### src/rtl/sap_microsequencer.sv
// ---------------------------------------------------------------------------
// sap_microsequencer
//
// Instruction sequencer and control-word generator for the 8-bit SAP CPU.
// Every instruction runs a common three-state fetch (T0..T2) and then only as
// many execute states as it needs. The instruction ends on its last useful
// T-state. Conditional jumps, load-immediate and run/pause/single-step
// operation are supported.
//
// Timing model:
//   * The T-state register (stage) advances on posedge clk.
//   * The control word and instr_done are decoded from the new stage and
//     registered on negedge clk. They are therefore stable around the
//     following posedge, where the datapath samples them.
//
// Parameters
//   OPCODE_W  opcode width (4..8). Opcodes with any bit above bit 3 set
//             decode as NOP.
//   EXT_EN    1: LDI/JC/JZ are enabled. 0: those opcodes decode as NOP.
//
// Ports
//   clk        in   system clock
//   rst_n      in   asynchronous active-low reset
//   opcode     in   IR opcode field (OPCODE_W bits), stable from T3 onward
//   flag_c     in   registered ALU carry flag
//   flag_z     in   registered ALU zero flag
//   run        in   1 = free-run; 0 = pause at the next instruction boundary
//   step       in   one-cycle pulse: run one instruction while paused
//   ctrl       out  16-bit control word (bit map in the localparams below)
//   stage      out  current T-state (0..5), 6 = IDLE, 7 = HALT
//   halted     out  1 while in HALT
//   instr_done out  high during the last T-state of each instruction
// ---------------------------------------------------------------------------
module sap_microsequencer #(
    parameter int OPCODE_W = 4,
    parameter bit EXT_EN   = 1'b1
) (
    input  logic                clk,
    input  logic                rst_n,
    input  logic [OPCODE_W-1:0] opcode,
    input  logic                flag_c,
    input  logic                flag_z,
    input  logic                run,
    input  logic                step,
    output logic [15:0]         ctrl,
    output logic [2:0]          stage,
    output logic                halted,
    output logic                instr_done
);

    // -----------------------------------------------------------------------
    // Control word bit positions
    // -----------------------------------------------------------------------
    localparam int B_FLAGS_LOAD      = 15;
    localparam int B_PC_INC          = 14;
    localparam int B_PC_EN           = 13;
    localparam int B_PC_LOAD         = 12;
    localparam int B_MAR_ADDR_LOAD_N = 11;
    localparam int B_MAR_MEM_LOAD_N  = 10;
    localparam int B_RAM_EN_N        = 9;
    localparam int B_RAM_LOAD_N      = 8;
    localparam int B_IR_LOAD_N       = 7;
    localparam int B_IR_EN_N         = 6;
    localparam int B_REGA_LOAD_N     = 5;
    localparam int B_REGA_EN         = 4;
    localparam int B_ADDER_SUB       = 3;
    localparam int B_REGB_EN         = 2;
    localparam int B_REGB_LOAD_N     = 1;
    localparam int B_OUT_LOAD_N      = 0;

    // All active-low strobes deasserted, all active-high strobes low.
    localparam logic [15:0] CTRL_NOP = 16'h0FE3;

    // -----------------------------------------------------------------------
    // Opcodes
    // -----------------------------------------------------------------------
    localparam logic [3:0] OP_HLT = 4'h0;
    localparam logic [3:0] OP_NOP = 4'h1;
    localparam logic [3:0] OP_ADD = 4'h2;
    localparam logic [3:0] OP_SUB = 4'h3;
    localparam logic [3:0] OP_LDA = 4'h4;
    localparam logic [3:0] OP_OUT = 4'h5;
    localparam logic [3:0] OP_STA = 4'h6;
    localparam logic [3:0] OP_JMP = 4'h7;
    localparam logic [3:0] OP_LDI = 4'h8;
    localparam logic [3:0] OP_JC  = 4'h9;
    localparam logic [3:0] OP_JZ  = 4'hA;

    // -----------------------------------------------------------------------
    // T-state encoding
    // -----------------------------------------------------------------------
    typedef enum logic [2:0] {
        ST_T0   = 3'd0,
        ST_T1   = 3'd1,
        ST_T2   = 3'd2,
        ST_T3   = 3'd3,
        ST_T4   = 3'd4,
        ST_T5   = 3'd5,
        ST_IDLE = 3'd6,
        ST_HALT = 3'd7
    } stage_t;

    stage_t     stage_reg;
    stage_t     stage_next;
    stage_t     last_stage;

    logic       step_pending_reg;
    logic       step_pending_next;
    logic       cond_c_reg;
    logic       cond_z_reg;

    logic       high_bits_set;
    logic [3:0] op_eff;
    logic       leave_idle;
    logic       enter_t3;

    logic [15:0] ctrl_reg;
    logic [15:0] ctrl_dec;
    logic        done_reg;
    logic        done_dec;

    // -----------------------------------------------------------------------
    // Opcode normalisation: anything outside the implemented set becomes NOP
    // so that the rest of the decoder only ever sees legal 4-bit opcodes.
    // -----------------------------------------------------------------------
    generate
        if (OPCODE_W > 4) begin : g_wide_opcode
            assign high_bits_set = |opcode[OPCODE_W-1:4];
        end else begin : g_narrow_opcode
            assign high_bits_set = 1'b0;
        end
    endgenerate

    always_comb begin
        op_eff = opcode[3:0];
        if (high_bits_set) begin
            op_eff = OP_NOP;
        end else if (opcode[3:0] > OP_JZ) begin
            op_eff = OP_NOP;
        end else if (!EXT_EN && (opcode[3:0] >= OP_LDI)) begin
            op_eff = OP_NOP;
        end
    end

    // Last useful T-state of the current instruction.
    always_comb begin
        last_stage = ST_T2;
        case (op_eff)
            OP_HLT:         last_stage = ST_T3;
            OP_NOP:         last_stage = ST_T2;
            OP_ADD, OP_SUB: last_stage = ST_T5;
            OP_LDA:         last_stage = ST_T4;
            OP_OUT:         last_stage = ST_T3;
            OP_STA:         last_stage = ST_T5;
            OP_JMP:         last_stage = ST_T3;
            OP_LDI:         last_stage = ST_T3;
            OP_JC, OP_JZ:   last_stage = ST_T3;
            default:        last_stage = ST_T2;
        endcase
    end

    // -----------------------------------------------------------------------
    // Next-state logic
    // -----------------------------------------------------------------------
    always_comb begin
        stage_next = ST_IDLE;
        case (stage_reg)
            ST_IDLE: begin
                stage_next = (run || step_pending_reg) ? ST_T0 : ST_IDLE;
            end
            ST_HALT: begin
                // Only rst_n leaves HALT.
                stage_next = ST_HALT;
            end
            ST_T0, ST_T1, ST_T2, ST_T3, ST_T4, ST_T5: begin
                if (stage_reg == last_stage) begin
                    if (op_eff == OP_HLT) begin
                        stage_next = ST_HALT;
                    end else begin
                        stage_next = run ? ST_T0 : ST_IDLE;
                    end
                end else begin
                    case (stage_reg)
                        ST_T0:   stage_next = ST_T1;
                        ST_T1:   stage_next = ST_T2;
                        ST_T2:   stage_next = ST_T3;
                        ST_T3:   stage_next = ST_T4;
                        ST_T4:   stage_next = ST_T5;
                        default: stage_next = ST_IDLE;
                    endcase
                end
            end
            default: stage_next = ST_IDLE;
        endcase
    end

    assign leave_idle = (stage_reg == ST_IDLE) && (stage_stage_is_t0(stage_next));
    assign enter_t3   = (stage_reg == ST_T2) && (stage_next == ST_T3);

    // A step arriving in the same cycle the sequencer leaves IDLE is kept for
    // the next boundary instead of being lost. Steps are ignored in HALT.
    always_comb begin
        step_pending_next = leave_idle ? 1'b0 : step_pending_reg;
        if (step && (stage_reg != ST_HALT)) begin
            step_pending_next = 1'b1;
        end
    end

    function automatic logic stage_stage_is_t0(input stage_t s);
        return s == ST_T0;
    endfunction

    // -----------------------------------------------------------------------
    // Stage register and flag capture (posedge)
    // -----------------------------------------------------------------------
    always_ff @(posedge clk or negedge rst_n) begin
        if (!rst_n) begin
            stage_reg        <= ST_IDLE;
            step_pending_reg <= 1'b0;
            cond_c_reg       <= 1'b0;
            cond_z_reg       <= 1'b0;
        end else begin
            stage_reg        <= stage_next;
            step_pending_reg <= step_pending_next;
            // The jump condition is the flag value at the edge entering T3;
            // later flag changes must not affect a jump already in progress.
            if (enter_t3) begin
                cond_c_reg <= flag_c;
                cond_z_reg <= flag_z;
            end
        end
    end

    // -----------------------------------------------------------------------
    // Control-word decode from the current stage
    // -----------------------------------------------------------------------
    always_comb begin
        ctrl_dec = CTRL_NOP;
        done_dec = 1'b0;
        case (stage_reg)
            ST_T0: begin
                ctrl_dec[B_PC_EN]           = 1'b1;
                ctrl_dec[B_MAR_ADDR_LOAD_N] = 1'b0;
            end
            ST_T1: begin
                // HLT must leave the PC pointing at itself.
                if (op_eff != OP_HLT) begin
                    ctrl_dec[B_PC_INC] = 1'b1;
                end
            end
            ST_T2: begin
                ctrl_dec[B_RAM_EN_N]  = 1'b0;
                ctrl_dec[B_IR_LOAD_N] = 1'b0;
            end
            ST_T3: begin
                case (op_eff)
                    OP_ADD, OP_SUB, OP_LDA, OP_STA: begin
                        ctrl_dec[B_IR_EN_N]         = 1'b0;
                        ctrl_dec[B_MAR_ADDR_LOAD_N] = 1'b0;
                    end
                    OP_OUT: begin
                        ctrl_dec[B_REGA_EN]    = 1'b1;
                        ctrl_dec[B_OUT_LOAD_N] = 1'b0;
                    end
                    OP_JMP: begin
                        ctrl_dec[B_IR_EN_N]  = 1'b0;
                        ctrl_dec[B_PC_LOAD]  = 1'b1;
                    end
                    OP_LDI: begin
                        ctrl_dec[B_IR_EN_N]     = 1'b0;
                        ctrl_dec[B_REGA_LOAD_N] = 1'b0;
                    end
                    OP_JC: begin
                        ctrl_dec[B_IR_EN_N] = 1'b0;
                        ctrl_dec[B_PC_LOAD] = cond_c_reg;
                    end
                    OP_JZ: begin
                        ctrl_dec[B_IR_EN_N] = 1'b0;
                        ctrl_dec[B_PC_LOAD] = cond_z_reg;
                    end
                    default: ctrl_dec = CTRL_NOP;
                endcase
            end
            ST_T4: begin
                case (op_eff)
                    OP_ADD, OP_SUB: begin
                        ctrl_dec[B_RAM_EN_N]    = 1'b0;
                        ctrl_dec[B_REGB_LOAD_N] = 1'b0;
                    end
                    OP_LDA: begin
                        ctrl_dec[B_RAM_EN_N]    = 1'b0;
                        ctrl_dec[B_REGA_LOAD_N] = 1'b0;
                    end
                    OP_STA: begin
                        ctrl_dec[B_REGA_EN]        = 1'b1;
                        ctrl_dec[B_MAR_MEM_LOAD_N] = 1'b0;
                    end
                    default: ctrl_dec = CTRL_NOP;
                endcase
            end
            ST_T5: begin
                case (op_eff)
                    OP_ADD, OP_SUB: begin
                        ctrl_dec[B_REGB_EN]     = 1'b1;
                        ctrl_dec[B_REGA_LOAD_N] = 1'b0;
                        ctrl_dec[B_FLAGS_LOAD]  = 1'b1;
                        ctrl_dec[B_ADDER_SUB]   = (op_eff == OP_SUB);
                    end
                    OP_STA: begin
                        ctrl_dec[B_RAM_LOAD_N] = 1'b0;
                    end
                    default: ctrl_dec = CTRL_NOP;
                endcase
            end
            default: ctrl_dec = CTRL_NOP;
        endcase

        if ((stage_reg <= ST_T5) && (stage_reg == last_stage)) begin
            done_dec = 1'b1;
        end
    end

    // -----------------------------------------------------------------------
    // Output register (negedge): holds the word steady across the posedge
    // where the datapath consumes it.
    // -----------------------------------------------------------------------
    always_ff @(negedge clk or negedge rst_n) begin
        if (!rst_n) begin
            ctrl_reg <= CTRL_NOP;
            done_reg <= 1'b0;
        end else begin
            ctrl_reg <= ctrl_dec;
            done_reg <= done_dec;
        end
    end

    assign ctrl       = ctrl_reg;
    assign instr_done = done_reg;
    assign stage      = stage_reg;
    assign halted     = (stage_reg == ST_HALT);

endmodule

### config.mk
export PLATFORM = ihp-sg13g2
export DESIGN_NAME = sap_microsequencer
export DESIGN_NICKNAME = d
export VERILOG_FILES = /design/src/rtl/sap_microsequencer.sv
export SDC_FILE = /design/constraint.sdc
export NUM_CORES = 1
export LEC_CHECK = 0
export BUFFER_PORTS_ARGS = -buffer_cell sg13g2_buf_2
export CORE_AREA = 35 35 98 101
export DETAILED_ROUTE_END_ITERATION = 10
export DIE_AREA = 0 0 133 136
export PLACE_DENSITY = 0.78
export SLEW_MARGIN = 20
export SYNTH_ARGS = -nofsm -noshare
export SYNTH_HDL_FRONTEND = slang
export SYNTH_SLANG_ARGS = --single-unit
### constraint.sdc
create_clock -name clk -period 1.52 [get_ports clk]
set_clock_uncertainty 0.2 [all_clocks]
set_input_delay 0.152 -clock clk [delete_from_list [all_inputs] [get_ports clk]]
set_output_delay 0.152 -clock clk [all_outputs]
set_load 0.05 [all_outputs]
## Yosys cells after proc, flatten, opt, wreduce, memory -nomap -nowiden

Memories as Yosys holds them, arrays and structs flattened.
Index checks and enable logic that the tools add are counted.

- Magnitude comparators: 2
- Eq/ne operators: 19
- Mux-type cells: 34
- Reduce and logical (&&, ||, !) cells: 15

Operators with widths:

| kind | number |
|---|---|
| $mux 1 | 22 |
| $pmux 7 s3 | 1 |
| $eq 4x3->1 const B | 4 |
| $pmux 3 s5 | 1 |
| $eq 3x3->1 const B | 4 |
| $eq 4x4->1 const B | 3 |
| $mux 3 | 4 |
| $eq 3x2->1 const B | 3 |
| $pmux 3 s3 | 1 |
| $eq 4x2->1 const B | 2 |
| $reduce_or 8->1 | 1 |
| $logic_not 3->1 | 2 |
| $reduce_or 6->1 | 1 |
| $gt 4x4->1 const B | 1 |
| $logic_and 1x1->1 | 4 |
| $logic_not 4->1 | 1 |
| $mux 4 | 1 |
| $pmux 1 s2 | 2 |
| $reduce_bool 4->1 | 1 |
| $reduce_or 4->1 | 1 |
| $eq 3x1->1 const B | 1 |
| $eq 3x3->1 | 1 |
| $le 3x3->1 const B | 1 |
| $ne 3x3->1 const B | 1 |
| other kinds (6) | 6 |

- Memories: 1
- Memory bits (read-only): 48
- Flip-flop bits (word level): 23

Memory list:

| memory | words | bits a word | rd ports | clocked after memory_dff | write ports | RTL line | text |
|---|---|---|---|---|---|---|---|
| (no name shown) | 16 | 3 | 1 | 0 | 0 | 148 | `case (op_eff)` |

## Logic depth before layout (Yosys ltp)

Gate-level depths: netlist of the first run.

- Depth in word-level cells: 10
- Gate-level depth with buffers: 6
- Mapped depth without buffers: 5

==> results of run 1 <==
-- cells in the final DEF (no fill, tap or decap), drive strengths merged --
cell         instances
a21o                 1
a21oi               11
a221oi               1
buf                105
dfrbpq              22
dlygate4sd3          3
inv                 34
mux2                 5
nand2               12
nand2b               8
nand3                4
nand3b               1
nand4                1
nor2                10
nor2b                4
nor3                 5
nor4                 5
o21ai                7
or2                  1
or3                  1
xnor2                1
-- through the flow --
| step | TNS, ns | cells |
|---|---|---|
| floorplan | -2.787 | 123 |
| global placement | -2.955 | 195 |
| detailed placement | -3.149 | 195 |
| CTS | -4.757 | 238 |
| global route | -7.092 | 242 |
| finish | -5.837 | 242 |
-- per-layer routing --
metal	share of wire, %	up-vias	track usage [%]	routed length [um]
Metal5	0.63	-	0	41
Metal1	-	655	-	-
Metal4	13	5	0.7353	882
Metal2	47	629	11.11	3101
Metal3	39	132	6.019	2523
-- cells by family (layout without fill, tap and decap cells) --
kind of cell	after synthesis	after routing	synth area share, %
and+or+nand+nor	52	52	22.69
xor gates and xnor gates	1	1	0.7319
AOI/OAI and AO/OA	20	20	9.881
DFF	22	22	54.35
muxes	5	5	4.575
buffers and inverters	23	142	7.777
-- cell type report --
class / instances / area (um^2)
repair buffers: 102 / 1159
multi-input cells: 78 / 838.3
fillers: 117 / 455.4
inverters: 16 / 110.7
flip-flops and latches: 22 / 1089
clock inverters: 18 / 97.98
clock buffers: 6 / 52.62
-- worst max-delay path by stage --
stage	start	depth (start not counted)	endpoint	slack, ns
6_report	stage[2]	5	ctrl[4]	-0.36
2_1_floorplan	opcode[1]	5	instr_done	-0.33
3_5_place_dp	opcode[1]	5	instr_done	-0.26
4_1_cts	stage[2]	5	ctrl[4]	-0.25
3_3_place_gp	stage[2]	5	ctrl[5]	-0.26
5_1_grt	stage[2]	5	ctrl[4]	-0.38
-- worst max-delay path: cells and delay by family (launching register included) --
family | cells | cell delay, ns
simple gates | 3 | 0.45
flops | 1 | 0.21
buf+inv | 1 | 0.09
compound gates | 1 | 0.08
-- repair_timing --
| action | in CTS | in global routing |
|---|---|---|
| hold buffers | 3 | 0 |
| hold endpoints to repair | 3 | 0 |
| setup endpoints to repair | 33 | 34 |
| setup buffers | 19 | 7 |
| resized for setup | 55 | 16 |
| pin swaps | 7 | 6 |
-- power groups by stage --
stage               clock network (uW)  registers [uW]  logic (uW)
floorplan                         47.6            1140         445
global placement                  47.6            1060         807
detailed placement                47.6            1070         827
CTS                                310            1070        1070
global route                       360            1090        1280
finish                             332            1080        1210
-- Yosys cell counts, drive strengths merged --
library cell   n
nand3          4
a21o           1
nor3           5
a221oi         1
dfrbpq        22
mux2           5
or3            1
nor2          10
buf            6
nor4           5
a21oi         11
inv           17
nor2b          4
nand2b         8
nand2         12
nand3b         1
o21ai          7
xnor2          1
nand4          1
or2            1
==> summary.md, run 1 <==
| Metric | Value |
|---|---|
| Outcome | `finished with violations` |
| Violated checks | `setup timing` |
| Sequential share of power | `41.3%` |
| Synth unique cells | `23` |
| Cell mode on critical path | `nor2b_2` |
| Clk pwr share | `12.7%` |
| Hold EP | `stage[2]` |
| Yosys top cell by area | `dfrbpq_1` |
| Placement row count | `16` |
| RR Endpoint | `ctrl[4]` |
| Gp weighted congestion | `0.4940` |
| Clk pin slew, worst setup/hold paths | `about 0.080 ns` |
| Die width | `133 um` |
| Vias per cell | `about 6` |
| Required time of the worst setup path | `0.67 ns` |
| Hold path depth | `4` |
| CTS Buf Count | `5` |
| Post-DP HPWL | `approximately 3600 um` |
| Detail Route Antenna Nets | `0` |
| Worst slew pin tran | `a little under 0.2 ns` |
| IO Count | `31` |
| DP Area | `0.002602 mm^2` |
| Residual DRC count | `0` |
| Via count | `1421` |
| Die H | `136 um` |
| Drt first pass iters | `4` |
| Port Buf Inserts | `30` |
| Endpoints failing hold | `0` |
| Longest Clk Path Bufs | `2` |
| Logic gate share of total power | `46.1%` |
| Reg2Reg Launch Point | `stage[2]` |
| Min Hold Slack | `0.08402 ns` |
| Post-synthesis area per instance | `16.12 um^2` |
| Root buffer cell | `buf_2` |
| Min-Delay Startpoint | `run` |
| Largest register FFs | `15` |
| Clock sinks | `22` |
| Well Taps | `0` |
| Critical path class | `reg -> reg` |
| Synthesized flop and latch total | `22` |
| Crit. End Element | `flop` |
| Leakage | `0.06310 uW` |
| Vias in the first global route | `1234` |
| Switching power | `940.2 uW` |
| Slowest stage delay, CP | `around 0.21 ns` |
| Hold Crit Class | `in -> reg` |
| Worst reg-to-reg setup slack | `-0.36 ns` |
| Largest net degree at the start of global routing | `9` |
| P&R area growth vs syn | `68.80%` |
| Syn nets | `133` |
| Max-cap violation count | `0` |
| Critical Path Start Type | `flop` |
| Top cells by area, synth | `dfrbpq_1 54%, inv_1 4.7%, a21oi_1 4.6%, mux2_1 4.6%, nand2_1 4.4%` |
| First-pass GRT wire length | `8431 um` |
| R2r worst-path depth | `5` |
| Slowest cell on the critical path | `dfrbpq_1` |
| Top-area cell type share of the netlist area | `54.35%` |
| Cell-internal power | `1681 uW` |
| PD cells | `around 800 mW/mm^2` |
| Crit path DAT | `1.03 ns` |
| Grt total ovfl | `0` |
| Worst skew pair latency | `0.20 ns` |
| CP Cell Sequence | `buf_1, nor2b_2, nand4_1, o21ai_1, nor2b_2` |
| CTS tree | `built` |
| Max rail drop VDD | `4.541 mV` |
| Slew Viols, Final | `0` |
| Overall power | `2621 uW` |
| Seq/Total Area, Yosys | `54.35%` |
| Total wire length | `approximately 6500 um` |
| Drt wl/cell | `27.06 um` |
| Setup-failing EPs final | `34` |
| Core area | `approximately 0.0038 mm^2` |
| Final Util | `88.02%` |
| Max_slew headroom | `92.20%` |
| YS warnings | `1` |
| Syn Inst Count | `between 100 and 150` |
| Max Fanout on Critical Path | `3` |
| Cell area after layout | `around 0.0033 mm^2` |
| Share of layout cells above drive strength 1 | `between 30% and 40%` |
| GRT Overall Usage | `between 4 and 5%` |
| Sw Ratio | `35.87%` |
| Max-fanout violation count | `0` |
| Initial Util | `52.15%` |
| N_diodes | `0` |
| Worst slack, placed | `-0.2599 ns` |
| Die ar. | `0.01809 mm^2` |
| Final layout net count | `between 200 and 300` |
| Antenna violations before repair | `0` |
| RSZ-0062 raised after global routing | `true` |
| Final worst setup slack | `-0.3592 ns` |
| Mapped cell area | `0.001983 mm^2` |
| H-Tree Depth | `2` |
| DRT iter0 DRCs | `68` |
No activity file was read; power rests on OpenSTA's default activity.
==> run 2: changes to the inputs <==
--- a/config.mk
+++ b/config.mk
@@ -8,5 +8,5 @@
 export BUFFER_PORTS_ARGS = -buffer_cell sg13g2_buf_2
-export CORE_AREA = 35 35 98 101
+export CORE_AREA = 18 18 81 84
 export DETAILED_ROUTE_END_ITERATION = 10
-export DIE_AREA = 0 0 133 136
+export DIE_AREA = 0 0 99 102
 export PLACE_DENSITY = 0.78
==> constraint.sdc (replaced) <==
create_clock -name clk -period 1.52 [get_ports clk]
set_clock_uncertainty 0.2 [all_clocks]
set_input_delay 0.304 -clock clk [delete_from_list [all_inputs] [get_ports clk]]
set_output_delay 0.304 -clock clk [all_outputs]
set_load 0.05 [all_outputs]
==> run 2 against run 1 <==
  * The run still ends with setup timing unresolved
  * Register-to-register slack worse by 0.05 ns
  * Worst setup slack worse by 0.048 ns
  * Largest cell class unchanged
  * Clock power about the same
  * Utilization up 0.93 points
  * Die area down 44%
  * Combinational power up 12%
  * Worst hold slack worse by 0.0022 ns
  * Global-route usage up 4.2 points
==> summary.md, run 2 (synthesis results as in run 1) <==
| Metric | Value |
|---|---|
| Outcome | `finished with violations` |
| Violated checks | `setup timing` |
| Min Hold Slack | `between 0.08 and 0.09 ns` |
| Largest net degree at the start of global routing | `9` |
| Setup-failing EPs final | `36` |
| Final worst setup slack | `-0.4070 ns` |
| Via count | `1473` |
| Vias per cell | `approximately 6.0` |
| Die ar. | `slightly above 0.01 mm^2` |
| H-Tree Depth | `2` |
| Detail Route Antenna Nets | `0` |
| Residual DRC count | `0` |
| P&R area growth vs syn | `79.87%` |
| Wire length on Metal4 | `754 um` |
| Port Buf Inserts | `30` |
| Gp weighted congestion | `0.4845` |
| Max Fanout on Critical Path | `4` |
| First-pass GRT wire length | `9165 um` |
| Share of layout cells above drive strength 1 | `46.31%` |
| Required time of the worst setup path | `0.65 ns` |
| DRT iter0 DRCs | `120` |
| CP Depth | `5` |
| Slowest stage delay, CP | `about 0.20 ns` |
| CTS tree | `built` |
| Clock sinks | `22` |
| Clk pin slew, worst setup/hold paths | `around 0.08 ns` |
| Antenna violations before repair | `0` |
| Die H | `between 100 and 150 um` |
| Longest Clk Path Bufs | `2` |
| Slowest cell on the critical path | `dfrbpq_1` |
| Final layout net count | `approximately 250` |
| RSZ-0062 raised after global routing | `true` |
| Critical path class | `reg -> reg` |
| PD cells | `776.8 mW/mm^2` |
| Placement row count | `17` |
| Leading cell type in the layout, fill and taps excluded | `buf_1` |
| Drt wl/cell | `27.17 um` |
| Hold path depth | `2` |
| R2r worst-path depth | `5` |
| Core area | `about 0.0040 mm^2` |
| Max-cap violation count | `0` |
| GRT Overall Usage | `roughly 8.5%` |
| Metal2 wire length | `3399 um` |
| Drt first pass iters | `4` |
| Root buffer cell | `buf_2` |
| Max rail drop VDD | `6.217 mV` |
| Grt total ovfl | `0` |
| Critical Path Start Type | `flop` |
| Post-DP HPWL | `3330 um` |
| Largest register FFs | `15` |
| Leakage | `a little over 0.07 uW` |
| CP Cell Sequence | `buf_2, nor2_2, nand3_1, o21ai_1, nor2b_1` |
| Commonest non-fill, non-tap cells in the layout | `50 x buf_1, 31 x buf_2, 23 x buf_8` |
| WL Metal3 | `~2500 um` |
| Worst slack, placed | `-0.4567 ns` |
| Max_slew headroom | `just over 90%` |
| Final Util | `88.96%` |
| Total wire length | `between 6000 and 7000 um` |
| Vias in the first global route | `between 1k and 1.5k` |
| Initial Util | `49.46%` |
| N_diodes | `0` |
| Top delay family on crit path | `simple AND/OR/NAND/NOR gates` |
| Hold Crit Class | `in -> reg` |
| Layout fillers | `103` |
| Well Taps | `0` |
| Worst skew pair latency | `0.21 ns` |
| IO Count | `31` |
| Endpoints failing hold | `0` |
| Worst slew pin tran | `0.1876 ns` |
| Die width | `99 um` |
| Crit. End Element | `flop` |
| CTS Buf Count | `5` |
| Slew Viols, Final | `0` |
| Buf/Inv on CP | `1` |
| Crit path DAT | `~1.1 ns` |
| Overall power | `2771 uW` |
| Max-fanout violation count | `0` |
run 2: changes by cell type in the layout (fill, tap and decap cells not counted), moves of 3 or more:
cell           change
a21oi_1            -6
a21oi_2            +6
buf_4              +4
dfrbpq_1           -3
dfrbpq_2           +3
dlygate4sd3_1      -3
nand2_1            -4
nand2_2            +4
run 2: repair_timing:
action	CTS	global route
gates resized for setup	79	17
endpoints found under the setup margin	34	37
hold buffers	0	0
setup buffers	16	13
pin swaps	13	8
hold endpoints to repair	0	0
run 2: cell type report:
| class | count | area [um^2] | area share, % |
|---|---|---|---|
| multi-input cells | 78 | 921.7 | 25.84 |
| inverters | 16 | 117.9 | 3.306 |
| clock buffers | 6 | 52.62 | 1.475 |
| flip-flops and latches | 22 | 1094 | 30.67 |
| repair buffers | 104 | 1283 | 35.96 |
| clock inverters | 18 | 97.98 | 2.747 |
run 2: worst reg2reg max path, stage by stage, from the launching register on:
cell      delay [ns]
dfrbpq_1        0.20
buf_2           0.09
nor2_2          0.11
nand3_1         0.15
o21ai_1         0.15
nor2b_1         0.15
run 2: report_power, final:
group	internal, uW	switching [uW]	total [uW]
registers	1010	76.5	1090
clock network	110	219	329
logic	657	696	1350
run 2: worst paths after layout:
kind,start,slack (ns),to
worst max-delay path,stage[2],-0.41,ctrl[4]
worst min-delay path,flag_z,0.08,cond_z_reg
worst max register to register,stage[2],-0.41,ctrl[4]
worst min register to register,step_pending_reg,0.13,step_pending_reg
max in group asynchronous,rst_n,0.12,ctrl[13]
min in group asynchronous,rst_n,0.23,stage[0]
run 2: through the flow:
stage	TNS, ns	cell area, um^2	cells
floorplan	-3.507	2130	123
global placement	-7.238	2674	201
detailed placement	-7.775	2674	201
CTS	-7.379	3460	240
global route	-10.70	3567	244
finish	-9.043	3567	244
run 2: layer usage:
| layer | global-route usage, % | vias up | share of wire (%) |
|---|---|---|---|
| Metal1 | - | 663 | - |
| Metal2 | 23.41 | 697 | 51 |
| Metal3 | 11.11 | 113 | 37 |
| Metal4 | 0.9873 | 0 | 11 |
| Metal5 | 0 | - | 0 |
==> run 3: changes to the inputs <==
Settings changed: SKIP_CTS_REPAIR_TIMING set to 1.
==> run 3 against run 2 <==
  * Largest cell class unchanged
  * Worst setup slack improved by 0.069 ns
  * Combinational power fell by 13%
  * Utilization down 3.1 points
  * Register-to-register slack gained 0.14 ns
  * The run still ends with setup timing unresolved
==> summary.md, run 3 (synthesis results as in run 1) <==
| Metric | Value |
|---|---|
| Placed Cells incl. Taps | `201` |
| WL Metal3 | `2036 um` |
| Die H | `just over 100 um` |
| Sequential share of power | `42.0%` |
| GRT Overall Usage | `6.185%` |
| P&R area growth vs syn | `73.65%` |
| Residual DRC count | `0` |
| Required time of the worst setup path | `1.02 ns` |
| Metal2 wire length | `approximately 3000 um` |
| Die ar. | `about 0.010 mm^2` |
| Cell-internal power | `1699 uW` |
| Max_slew headroom | `approximately 93%` |
| Clk pin slew, worst setup/hold paths | `0.07 ns` |
| Logic gate share of total power | `45.5%` |
| DRT iter0 DRCs | `84` |
| Slew Viols, Final | `0` |
| Max rail drop VDD | `7.885 mV` |
| Max-fanout violation count | `0` |
| Final layout net count | `242` |
| Worst skew pair latency | `0.21 ns` |
| Drt first pass iters | `4` |
| Share of layout cells above drive strength 1 | `44.64%` |
| Total wire length | `5402 um` |
| Die width | `just under 100 um` |
| CTS tree | `built` |
| Gp weighted congestion | `between 0.4 and 0.5` |
| Slowest cell on the critical path | `dfrbpq_1` |
| Leakage | `roughly 0.075 uW` |
| Via count | `about 1.3k` |
| Outcome | `finished with violations` |
| Setup-failing EPs final | `33` |
| Antenna violations before repair | `0` |
| Port Buf Inserts | `30` |
| Clk pwr share | `12.5%` |
| Wire length on Metal4 | `371 um` |
| Leading cell type in the layout, fill and taps excluded | `buf_1` |
| Worst slew pin tran | `0.1808 ns` |
| Well Taps | `0` |
| N_diodes | `0` |
| Vias per cell | `5.549` |
| Critical path class | `reg -> out` |
| Longest Clk Path Bufs | `2` |
| Post-DP HPWL | `3330 um` |
| Initial Util | `49.46%` |
| Crit. End Element | `output port` |
| First-pass GRT wire length | `approximately 6700 um` |
| Largest net degree at the start of global routing | `9` |
| Vias in the first global route | `1096` |
| Clock sinks | `22` |
| CTS Buf Count | `5` |
| RSZ-0062 raised after global routing | `true` |
| Commonest non-fill, non-tap cells in the layout | `44 x buf_1, 26 x buf_2, 25 x buf_8` |
| Root buffer cell | `buf_2` |
| CP Cell Sequence | `inv_2, buf_8` |
| Slowest stage delay, CP | `0.20 ns` |
| Violated checks | `setup timing` |
| Max Fanout on Critical Path | `1` |
| Drt wl/cell | `approximately 23 um` |
| Grt total ovfl | `0` |
| Overall power | `2594 uW` |
| Max-cap violation count | `0` |
| Placement row count | `17` |
| Critical Path Start Type | `flop` |
| Core area | `0.004010 mm^2` |
| PD cells | `about 750 mW/mm^2` |
| Fin cells | `about 230` |
| Endpoints failing hold | `0` |
| Crit path DAT | `1.35 ns` |
| Detail Route Antenna Nets | `0` |
| IO Count | `31` |
| Hold Crit Class | `in -> reg` |
| Final worst setup slack | `-0.3376 ns` |
| Sw Ratio | `34.49%` |
| H-Tree Depth | `2` |
| Switching power | `894.8 uW` |
| Largest register FFs | `15` |
[run 3: cell types whose count changed in the layout (fill, tap and decap cells not counted), sizes merged]
cell  change
buf      -11
[run 3: power groups by stage]
stage	sequential [uW]	clock [uW]	combinational, uW
finish	1090	325	1180
global route	1100	382	1260
CTS	1070	310	826
detailed placement	1080	47.7	822
global placement	1080	47.7	801
floorplan	1150	47.7	459
[run 3: worst paths after layout]
path | start | end | slack, ns | depth (start not counted)
worst min register to register | step_pending_reg | step_pending_reg | 0.10 | 2
max in group asynchronous | rst_n | ctrl[14] | 0.12 | 2
min in group asynchronous | rst_n | stage[0] | 0.21 | 2
worst max-delay path | ctrl[6] | ctrl[6] | -0.34 | 2
worst min-delay path | step | step_pending_reg | 0.08 | 3
worst max register to register | stage[2] | ctrl[4] | -0.27 | 5
[run 3: layout make-up]
type | instances | area (um^2)
inverter | 16 | 116.1
multi-input combinational | 78 | 899.9
clock inverter | 18 | 97.98
sequential | 22 | 1096
timing repair buffer | 93 | 1181
fill | 123 | 566.1
clock buffer | 6 | 52.62
[run 3: per-layer routing]
metal / vias to the layer above / global-route usage (%) / share of wire, %
Metal3: 63 / 8.436 / 38
Metal4: 4 / 0.2821 / 6.9
Metal5: - / 0 / 0.63
Metal1: 643 / - / -
Metal2: 583 / 16.93 / 55
[run 3: through the flow]
| stage | hold slack (ns) | TNS [ns] | instance area (um^2) | setup WS, ns | utilization (%) |
|---|---|---|---|---|---|
| floorplan | 0.05918 | -3.507 | 2130 | -0.4815 | - |
| global placement | 0.06978 | -7.238 | 2674 | -0.3955 | 66.70 |
| detailed placement | 0.08644 | -7.775 | 2674 | -0.4567 | 66.70 |
| CTS | 0.07916 | -8.609 | 2820 | -0.3442 | 70.32 |
| global route | 0.04580 | -8.974 | 3444 | -0.3960 | 85.88 |
| finish | 0.08151 | -7.339 | 3444 | -0.3376 | 85.88 |
[run 3: critical path: cells and delay by family (launching register included)]
family,cells,cell delay (ns)
DFF,1,0.20
buffers and inverters,2,0.12
